## config.mk

```make
export PLATFORM = ihp-sg13g2
export DESIGN_NAME = pwm_deadtime
export DESIGN_NICKNAME = d
export VERILOG_FILES = /design/src/rtl/pwm_deadtime_pkg.sv /design/src/rtl/pwm_deadtime_sync2.sv /design/src/rtl/pwm_deadtime.sv
export SDC_FILE = /design/constraint.sdc
export NUM_CORES = 1
export LEC_CHECK = 0
export ABC_AREA = 1
export BUFFER_PORTS_ARGS = -buffer_cell sg13g2_buf_4
export CAP_MARGIN = 40
export CORE_MARGIN = 25
export CORE_UTILIZATION = 40
export DETAILED_ROUTE_END_ITERATION = 8
export SLEW_MARGIN = 20
export SYNTH_ARGS = -nofsm -noshare
export SYNTH_HDL_FRONTEND = slang
export SYNTH_SLANG_ARGS = --single-unit
```

## constraint.sdc

```tcl
create_clock -name clk -period 3.7 [get_ports clk]
set_input_delay 1.11 -clock clk [delete_from_list [all_inputs] [get_ports clk]]
set_output_delay 1.11 -clock clk [all_outputs]
set_load 0.005 [all_outputs]
```

## src/rtl/pwm_deadtime_pkg.sv

```systemverilog
// Shared definitions for the complementary-output dead-time generator:
// register offsets, FSM encodings and register field positions.
package pwm_deadtime_pkg;

  localparam logic [7:0] DT_CTRL = 8'h00;
  localparam logic [7:0] DT_TIME = 8'h04;
  localparam logic [7:0] DT_STAT = 8'h08;

  typedef enum logic [2:0] {
    ST_IDLE    = 3'd0,
    ST_LO_ON   = 3'd1,
    ST_DT_RISE = 3'd2,
    ST_HI_ON   = 3'd3,
    ST_DT_FALL = 3'd4,
    ST_FAULT   = 3'd5
  } dt_state_e;

  localparam int CTRL_EN_BIT     = 0;
  localparam int CTRL_HI_POL_BIT = 1;
  localparam int CTRL_LO_POL_BIT = 2;
  localparam int CTRL_IRQ_EN_BIT = 3;

  localparam int TIME_RISE_LSB = 0;
  localparam int TIME_FALL_LSB = 16;

  localparam int STAT_FAULT_BIT = 0;
  localparam int STAT_STATE_LSB = 1;
  localparam int STAT_PWM_BIT   = 4;
  localparam int STAT_BRK_BIT   = 5;

endpackage

```

## src/rtl/pwm_deadtime_sync2.sv

```systemverilog
// Generic two-flop synchronizer for bringing asynchronous levels into clk.
module sync2 #(
  parameter int WIDTH = 1
) (
  input  logic             clk,
  input  logic             rst,
  input  logic [WIDTH-1:0] d,
  output logic [WIDTH-1:0] q
);

  logic [WIDTH-1:0] meta_reg;
  logic [WIDTH-1:0] sync_reg;

  for (genvar gi = 0; gi < WIDTH; gi++) begin : g_bit
    always_ff @(posedge clk or posedge rst) begin
      if (rst) begin
        meta_reg[gi] <= 1'b0;
        sync_reg[gi] <= 1'b0;
      end else begin
        meta_reg[gi] <= d[gi];
        sync_reg[gi] <= meta_reg[gi];
      end
    end
  end

  assign q = sync_reg;

endmodule

```

## src/rtl/pwm_deadtime.sv

```systemverilog
// Dead-time generator: turns the timer compare output into a non-overlapping
// high-side/low-side gate pair with a break input that latches a fault.
module pwm_deadtime
  import pwm_deadtime_pkg::*;
(
  input  logic        clk,
  input  logic        rst,
  input  logic [7:0]  waddr_i,
  input  logic [31:0] data_i,
  input  logic [3:0]  sel_i,
  input  logic        we_i,
  input  logic [7:0]  raddr_i,
  input  logic        rd_i,
  output logic [31:0] data_o,
  input  logic        pwm_i,
  input  logic        brk_i,
  output logic        pwm_hi_o,
  output logic        pwm_lo_o,
  output logic        irq_fault_o
);

  logic [3:0]  ctrl_reg;
  logic [15:0] dt_rise_reg;
  logic [15:0] dt_fall_reg;
  logic        fault_reg, fault_next;
  logic        pwm_q;
  logic        brk_s;
  dt_state_e   state_reg, state_next;
  logic [15:0] cnt_reg, cnt_next;
  logic        hi_reg, lo_reg, irq_reg;
  logic [31:0] rdata_reg, rdata_next;
  logic        enable;
  logic        stat_w1c;
  logic        unused_sel;

  // Byte selects carry no meaning here: every write is a full word.
  assign unused_sel = ^sel_i;

  assign enable   = ctrl_reg[CTRL_EN_BIT];
  assign stat_w1c = we_i && (waddr_i == DT_STAT) && data_i[STAT_FAULT_BIT];

  sync2 #(.WIDTH(1)) u_brk_sync (
    .clk (clk),
    .rst (rst),
    .d   (brk_i),
    .q   (brk_s)
  );

  always_ff @(posedge clk or posedge rst) begin
    if (rst) begin
      ctrl_reg    <= '0;
      dt_rise_reg <= '0;
      dt_fall_reg <= '0;
    end else if (we_i) begin
      case (waddr_i)
        DT_CTRL: ctrl_reg <= data_i[3:0];
        DT_TIME: begin
          dt_rise_reg <= data_i[TIME_RISE_LSB +: 16];
          dt_fall_reg <= data_i[TIME_FALL_LSB +: 16];
        end
        default: ;
      endcase
    end
  end

  // A live break wins over a simultaneous clear so the fault cannot be lost.
  always_comb begin
    fault_next = fault_reg;
    if (stat_w1c) fault_next = 1'b0;
    if (brk_s)    fault_next = 1'b1;
  end

  always_comb begin
    state_next = state_reg;
    cnt_next   = cnt_reg;
    if (brk_s) begin
      state_next = ST_FAULT;
      cnt_next   = '0;
    end else if (state_reg == ST_FAULT) begin
      if (!fault_reg) state_next = ST_IDLE;
    end else if (!enable) begin
      state_next = ST_IDLE;
      cnt_next   = '0;
    end else begin
      case (state_reg)
        ST_IDLE: if (!pwm_q) state_next = ST_LO_ON;
        ST_LO_ON: begin
          if (pwm_q) begin
            if (dt_rise_reg == '0) begin
              state_next = ST_HI_ON;
            end else begin
              state_next = ST_DT_RISE;
              cnt_next   = 16'd1;
            end
          end
        end
        // Gap compare uses the live register so mid-gap rewrites apply at once.
        ST_DT_RISE: begin
          if (!pwm_q) begin
            state_next = ST_LO_ON;
            cnt_next   = '0;
          end else if (cnt_reg >= dt_rise_reg) begin
            state_next = ST_HI_ON;
            cnt_next   = '0;
          end else begin
            cnt_next = cnt_reg + 16'd1;
          end
        end
        ST_HI_ON: begin
          if (!pwm_q) begin
            if (dt_fall_reg == '0) begin
              state_next = ST_LO_ON;
            end else begin
              state_next = ST_DT_FALL;
              cnt_next   = 16'd1;
            end
          end
        end
        ST_DT_FALL: begin
          if (pwm_q) begin
            state_next = ST_HI_ON;
            cnt_next   = '0;
          end else if (cnt_reg >= dt_fall_reg) begin
            state_next = ST_LO_ON;
            cnt_next   = '0;
          end else begin
            cnt_next = cnt_reg + 16'd1;
          end
        end
        default: state_next = ST_IDLE;
      endcase
    end
  end

  always_ff @(posedge clk or posedge rst) begin
    if (rst) begin
      state_reg <= ST_IDLE;
      cnt_reg   <= '0;
      fault_reg <= 1'b0;
      pwm_q     <= 1'b0;
      hi_reg    <= 1'b0;
      lo_reg    <= 1'b0;
      irq_reg   <= 1'b0;
    end else begin
      state_reg <= state_next;
      cnt_reg   <= cnt_next;
      fault_reg <= fault_next;
      pwm_q     <= pwm_i;
      // Gate flops follow the next-state decode so they move with the state.
      hi_reg    <= (state_next == ST_HI_ON) ^ ctrl_reg[CTRL_HI_POL_BIT];
      lo_reg    <= (state_next == ST_LO_ON) ^ ctrl_reg[CTRL_LO_POL_BIT];
      irq_reg   <= !fault_reg && fault_next && ctrl_reg[CTRL_IRQ_EN_BIT];
    end
  end

  always_comb begin
    rdata_next = '0;
    case (raddr_i)
      DT_CTRL: rdata_next[3:0] = ctrl_reg;
      DT_TIME: rdata_next = {dt_fall_reg, dt_rise_reg};
      DT_STAT: begin
        rdata_next[STAT_FAULT_BIT]      = fault_reg;
        rdata_next[STAT_STATE_LSB +: 3] = state_reg;
        rdata_next[STAT_PWM_BIT]        = pwm_q;
        rdata_next[STAT_BRK_BIT]        = brk_s;
      end
      default: ;
    endcase
  end

  always_ff @(posedge clk or posedge rst) begin
    if (rst) begin
      rdata_reg <= '0;
    end else if (rd_i) begin
      rdata_reg <= rdata_next;
    end
  end

  assign data_o      = rdata_reg;
  assign pwm_hi_o    = hi_reg;
  assign pwm_lo_o    = lo_reg;
  assign irq_fault_o = irq_reg;

endmodule

```

### After elaboration in Yosys (flattened, before gate mapping)

Cells that the tools add are included.

* mux-type cells: 31
* $lt $le $gt $ge: 2
* add/subtract/negate cells: 1
* bitwise operators: 2
* reduce and logical (&&, ||, !) cells: 13
* equality and inequality tests: 17

Operator list (count)
* $mux W16: 11
* $pmux W16 S4: 1
* $mux W3: 12
* $ge A16 B16 Y1: 2
* $logic_not A16 Y1: 2
* $mux W26: 1
* $add A16 B1 Y16 const B: 1
* $eq A8 B3 Y1 const B: 2
* $eq A8 B4 Y1 const B: 2
* $logic_not A8 Y1: 2
* $ne A4 B3 Y1 const B: 4
* $pmux W3 S5: 1
* $pmux W4 S3: 1
* $eq A3 B2 Y1 const B: 3
* $eq A3 B1 Y1 const B: 2
* $eq A3 B3 Y1 const B: 2
* $ne A6 B1 Y1 const B: 1
* $reduce_and A6 Y1: 1
* $logic_and A1 B1 Y1: 4
* $pmux W2 S2: 1
* $reduce_and A2 Y1: 2
* $logic_not A3 Y1: 1
* $mux W1: 3
* $ne A2 B1 Y1 const B: 1
* other kinds (2): 3

* output and inout port bits: 35
* input bits: 58
* bits in registers: 94
* logic and storage cells: 79

### Depth between registers and ports, before layout

Gate-level depths: netlist (run 1).

* depth after elaboration: 9
* mapped depth: 20
* mapped depth without buffers: 20

### Modules after synthesis

Synthesis (run 1) repeated with hierarchy kept, for this count alone.

* cells, all modules: 550
* area, all modules: 8651.9 µm²

Modules (own cells, without submodules)
* pwm_deadtime: sequential area each 4507.0 µm², times used 1, cells an instance 547, area each 8546.7 µm²
* sync2: sequential area each 98.0 µm², times used 1, cells an instance 3, area each 105.2 µm²

### Worst setup path before layout (run 1)

OpenSTA, ideal clock, no wires.

* path type: in2reg
* from: input waddr_i[6]
* to: register dt_fall_reg[11]
* arrival time: 1875 ps
* slack: 1707 ps
* setup time: 118 ps
* required time: 3582 ps
* path buffers: 2
* stages: 5
* path through: nor4_1 > nand2_1 > buf_1 > buf_1 > mux2_1

* longest elaborated chain between the ends: 2

Ends and longest elaborated chain
* from (decl): RTL line pwm_deadtime.sv:8 `input logic [7:0] waddr_i,`
* $eq A8 B3 Y1: RTL line pwm_deadtime.sv:55 `case (waddr_i)`
* $reduce_and A2 Y1 (no line)
* to (signal assigned): RTL line pwm_deadtime.sv:59 `dt_fall_reg <= data_i[TIME_FALL_LSB +: 16];`
* to (decl): RTL line pwm_deadtime.sv:24 `logic [15:0] dt_fall_reg;`

No other way between the ends.
A chain may end at the register's enable or synchronous reset.

### Final worst setup path (run 1)

* from: input raddr_i[6]
* to: register rdata_reg[11], in the netlist data_o[11]

* longest elaborated chain between the ends: 2

Ends and longest elaborated chain
* from (decl): RTL line pwm_deadtime.sv:12 `input logic [7:0] raddr_i,`
* $eq A8 B3 Y1: RTL line pwm_deadtime.sv:158 `case (raddr_i)`
* $mux W26: RTL line pwm_deadtime.sv:158
* to (signal assigned): RTL line pwm_deadtime.sv:175 `rdata_reg <= rdata_next;`
* to (decl): RTL line pwm_deadtime.sv:31 `logic [31:0] rdata_reg, rdata_next;`

No other way between the ends.

==> qor.yml, run 1 <==
routing:
  drt-pass1-iter-count: 5
  avgRoutedWirePerCell_um: 27.8
  totalWireLength_um: 18000
  ant_nets: 0
  drcViolationCount: 0
  vias: 3881
  viasPerCell: 5.99
  first_iter_violations: 209
timing:
  tightest_slew_ns: 0.298
  slew_headroom: 0.881
  drv_fanout: 1
  rsz0062_at_grt: "false"
  fin_skew_ns: 0.00805
  setup_viol: 0
  period_share: 0.592
  hold_viol: 0
  fmax_ghz: 0.457
  period_minus_slack_ns: 2.19
  drv_slew: 0
  tns_ns: 0
  setup_ws_ns: 1.51
critical_path:
  slowest_stage: "nand2_1"
  start_kind: "primary input"
  critical_path_buf_inv_count: 3
  critPathKind: "primary input to flop"
  cp_max_fo: 8
  required_ns: 3.88
  path_cells: "buf_4 -> or4_1 -> nor2_1 -> nand2_1 -> buf_1 -> buf_1 -> nor3_1 -> a21o_1"
  reg2reg_slack_ns: 1.88
  r2r_start: "dt_rise_reg[3]"
  arrival_ns: 2.37
  rr_endpoint: "cnt_reg[1]"
  cp_slowest_stage_delay_ns: 0.28
  r2r_cells: 17
  cp-end-kind: "flop"
  critPathTopFamily: "simple AND/OR/NAND/NOR gates"
  critPathMostFrequentCell: "buf_1"
global_route:
  grt_overflow_total: 0
  grt_max_degree: 17
  grt_pass1_vias: 4151
  globalRoute.busiestLayer: "Metal2"
  grtUsagemetal3: 0.105
  use_metal2: 0.157
  grt_usage: 0.0642
  antenna_found_initial: 0
  grt_pass1_wl_um: 28400
  use_metal4: 0
logic_synthesis:
  ys_types: 32
  syn_inst: 527
  synth-seq-cells: 94
  synth_fp_nets: 585
  yosysWarningCount: 1
  synth.avg_cell_area_um2: 16.3
  synth-seq-area-share: 0.535
  syn_area_mm2: 0.00860
cts:
  cts.htree.levels: 4
  cts.clk_slew.worst_paths_ns: 0.03
  root_buffer: "buf_8"
  clockBufferDepth: 2
  clock_sinks: 94
  cts_setup_buffers: 0
  cts_tree: "built"
  insertion_delay_ns: 0.30
  cts_resized: 0
  hold_buffers: 0
  tritoncts.num_buffers: 17
status:
  failed_checks: "max-fanout violations"
  status: "finished with violations"
floorplan:
  io_pins: 93
  die-area_mm2: 0.0387
  start_util: 0.410
  num_rows: 38
  n_tap_cell: 0
  die_x_um: 197
  fp.dieH_um: 197
  core_area_mm2: 0.0210
finish:
  layout-drive-gt1-share: 0.185
  area_growth_pct: 24.0
  final_cell_mix: "94 x dfrbpq_1, 88 x buf_4, 79 x inv_1"
  largest_reg_flops: 32
  final_core_util: 0.509
  design_area_mm2: 0.0107
  antenna_cells: 0
  nets: 706
  layout_commonest_cell: "dfrbpq_1"
  fin_cells: 648
placed_design:
  port_buffers: 88
  pre_cts_ws_ns: 1.18
  dpl.hpwl_um: 14500
  gp_congestion: 0.512
  dp_cells: 629
  placed_cell_area_mm2: 0.00991
worst_hold_path:
  hp-start: "u_brk_sync.meta_reg"
  hold_depth: 0
  hold_path.class: "flop to flop"
  min_to: "u_brk_sync.q"
power:
  p_per_area_mw_per_mm2: 238
  peakVddDrop_v: 0.00326
  p_leak_nw: 715
run:
  max_cap_violations: 0
[synth_stat cells, drive strengths merged]
cell type   n  area [um2]
a21o       22         279
a21oi      17         165
a221oi      2        29.0
a22oi      21         228
and2        2        20.0
buf        19         210
dfrbpq     94        4600
inv        80         441
mux2       28         508
nand2      80         591
nand2b      1        9.07
nand3      19         172
nand3b      3        38.1
nand4       4        43.5
nor2       39         298
nor2b       4        36.3
nor3       38         352
nor4       12         131
o21ai      29         263
or2         1        9.07
or4         1        14.5
xnor2      10         145
xor2        1        14.5
[worst max-delay path by stage]
| stage | from | to | slack, ns | depth (start not counted) |
|---|---|---|---|---|
| 2_1_floorplan | rst | cnt_reg[0] | 0.76 | 1 |
| 3_3_place_gp | raddr_i[6] | data_o[14] | 1.26 | 8 |
| 3_5_place_dp | raddr_i[6] | data_o[11] | 1.18 | 8 |
| 4_1_cts | raddr_i[6] | data_o[11] | 1.49 | 8 |
| 5_1_grt | raddr_i[6] | data_o[1] | 1.41 | 8 |
| 6_report | raddr_i[6] | data_o[11] | 1.51 | 8 |
[kinds of logic after synthesis]
kind of cell | synth area share
simple gates | 0.199
mux | 0.0591
compound gates | 0.112
xor+xnor | 0.0186
buf+inv | 0.0757
flops | 0.535
[layout make-up]
class / count / area (um2)
fill: 1181 / 10300
sequential: 94 / 4600
multi-input combinational: 334 / 3350
timing repair buffer: 121 / 1520
clock buffer: 17 / 749
inverter: 80 / 441
clock inverter: 2 / 10.9
[through the flow]
step	hold slack, ns	total power [mW]
global placement	0.184	1.59
floorplan	0.184	1.53
global route	0.194	2.61
CTS	0.192	2.55
finish	0.193	2.54
detailed placement	0.184	1.60
[per-layer routing]
| layer | vias to the layer above | wire (um) |
|---|---|---|
| Metal5 | - | 33 |
| Metal4 | 4 | 478 |
| Metal3 | 82 | 8000 |
| Metal2 | 1715 | 9500 |
| Metal1 | 2080 | - |
[where the power goes]
part / internal (mW) / switching [mW] / total (mW)
Sequential: 1.41 / 0.0206 / 1.43
Clock: 0.648 / 0.301 / 0.949
Combinational: 0.0717 / 0.0850 / 0.157
Total: 2.13 / 0.406 / 2.54
[worst register-to-register path: stages, from the launching register on]
cell and delay (ns):
dfrbpq_1 0.21, inv_1 0.08, nor2_1 0.12, nor3_1 0.06, nor2_1 0.06, nand2_1 0.07, nand2_1 0.05, nand2_1 0.05
nand2_1 0.04, nand2_1 0.06, nand2_1 0.04, nand2_1 0.07, nand2_1 0.06, nand3_1 0.09, a21oi_2 0.18, nor2_1 0.16
buf_1 0.18, nor3_1 0.11
Power figures use the tool's default switching activity.
==> run 2, diff against run 1 <==
==> constraint.sdc (replaced) <==
create_clock -name clk -period 2.2 [get_ports clk]
set_input_delay 0.66 -clock clk [delete_from_list [all_inputs] [get_ports clk]]
set_output_delay 0.66 -clock clk [all_outputs]
set_load 0.005 [all_outputs]
==> qor.yml, run 2 (same netlist as run 1, synthesis figures left out) <==
timing:
  setup_viol: 0
  fmax_ghz: 0.564
  rsz0062_at_grt: "false"
  hold_viol: 0
  drv_fanout: 1
  slew_headroom: 0.884
  tightest_slew_ns: 0.291
  period_minus_slack_ns: 1.77
  fin_skew_ns: 0.00655
  drv_slew: 0
  period_share: 0.806
  tns_ns: 0
cts:
  cts.clk_slew.worst_paths_ns: 0.03
  tritoncts.num_buffers: 17
  cts_tree: "built"
  root_buffer: "buf_8"
  cts_resized: 0
  cts.htree.levels: 4
  clockBufferDepth: 2
  insertion_delay_ns: 0.29
  hold_buffers: 0
  cts_setup_buffers: 0
  clock_sinks: 94
routing:
  viasPerCell: 6.04
  totalWireLength_um: 18000
  ant_nets: 0
  wl_metal2_um: 9680
  vias: 3951
  metal3_wirelength_um: 7950
  avgRoutedWirePerCell_um: 27.5
  first_iter_violations: 190
  wl_metal4_um: 316
  drcViolationCount: 0
  drt-pass1-iter-count: 4
floorplan:
  die-area_mm2: 0.0387
  start_util: 0.410
  io_pins: 93
  n_tap_cell: 0
  core_area_mm2: 0.0210
  die_x_um: 197
  num_rows: 38
  fp.dieH_um: 197
finish:
  largest_reg_flops: 32
  layout_commonest_cell: "dfrbpq_1"
  final_cell_mix: "94 x dfrbpq_1, 88 x buf_4, 78 x inv_1"
  nets: 712
  layout-drive-gt1-share: 0.190
  antenna_cells: 0
  area_growth_pct: 24.6
run:
  max_cap_violations: 0
critical_path:
  critPathMostFrequentCell: "nand2_1"
  required_ns: 2.36
  cp_slowest_stage_delay_ns: 0.20
  arrival_ns: 1.94
  path_cells: "inv_1 -> nor2_1 -> nor3_1 -> nor2_1 -> nand2_1 -> nand2_1 -> nand2_1 -> nand2_1 -> nand2_1 -> nand2_1 -> nand2_1 -> nand2_1 -> nand3_1 -> a21oi_2 -> nor2_1 -> buf_1 -> nor3_1"
  slowest_stage: "dfrbpq_1"
  start_kind: "flop"
  cp_max_fo: 8
  cp-end-kind: "flop"
  critPathKind: "flop to flop"
global_route:
  grt_pass1_wl_um: 28200
  antenna_found_initial: 0
  grt_pass1_vias: 4183
  grt_overflow_total: 0
  grt_max_degree: 17
  grt_usage: 0.0634
power:
  p_total_mw: 4.27
  p_per_area_mw_per_mm2: 398
  p_leak_nw: 705
  peakVddDrop_v: 0.00685
placed_design:
  dpl.hpwl_um: 14600
  port_buffers: 88
  gp_congestion: 0.516
status:
  status: "finished with violations"
  failed_checks: "max-fanout violations"
worst_hold_path:
  hold_path.class: "flop to flop"
[run 2: cell type report]
cell class              count  area [um2]
clock buffers              17         749
clock inverters             2        10.9
fillers                  1213       10200
inverters                  80         443
multi-input cells         334        3350
flip-flops and latches     94        4600
repair buffers            127        1570
[run 2: metal layers]
| layer | GRT usage | share of wire | vias up |
|---|---|---|---|
| Metal2 | 0.157 | 0.54 | 1795 |
| Metal1 | - | - | 2087 |
| Metal5 | 0 | 0 | - |
| Metal3 | 0.102 | 0.44 | 69 |
| Metal4 | 0.000569 | 0.018 | 0 |
[run 2: worst max-delay path: cells and delay by family (launching register included)]
kind,cells,cell delay [ns]
AO/OA/AOI/OAI,1,0.16
buffers and inverters,2,0.27
AND/OR/NAND/NOR,14,1.02
flip-flops,1,0.20
[run 2: through the flow]
step | hold WS [ns] | util | instance area, um2 | cells | setup slack, ns
floorplan | 0.184 | - | 8610 | 527 | 0.511
global placement | 0.187 | 0.475 | 9960 | 635 | 0.394
detailed placement | 0.188 | 0.475 | 9960 | 635 | 0.361
CTS | 0.196 | 0.512 | 10700 | 654 | 0.408
global route | 0.205 | 0.512 | 10700 | 654 | 0.220
finish | 0.194 | 0.512 | 10700 | 654 | 0.426
[run 2: where the power goes]
part	total [mW]	internal (mW)	switching [mW]
clock	1.60	1.09	0.507
combinational	0.263	0.122	0.142
sequential	2.40	2.37	0.0354
total	4.27	3.58	0.684
[run 2: path summary, 6_finish.rpt]
check                                    startpoint            to  slack [ns]  cells past startpoint
worst max-delay path                 dt_rise_reg[3]    cnt_reg[5]        0.43                     17
worst min-delay path            u_brk_sync.meta_reg  u_brk_sync.q        0.19                      0
worst max register to register       dt_rise_reg[3]    cnt_reg[5]        0.43                     17
worst min register to register  u_brk_sync.meta_reg  u_brk_sync.q        0.19                      0
max in group asynchronous                       rst    data_o[30]        1.02                      4
min in group asynchronous                       rst   ctrl_reg[2]        0.66                      2
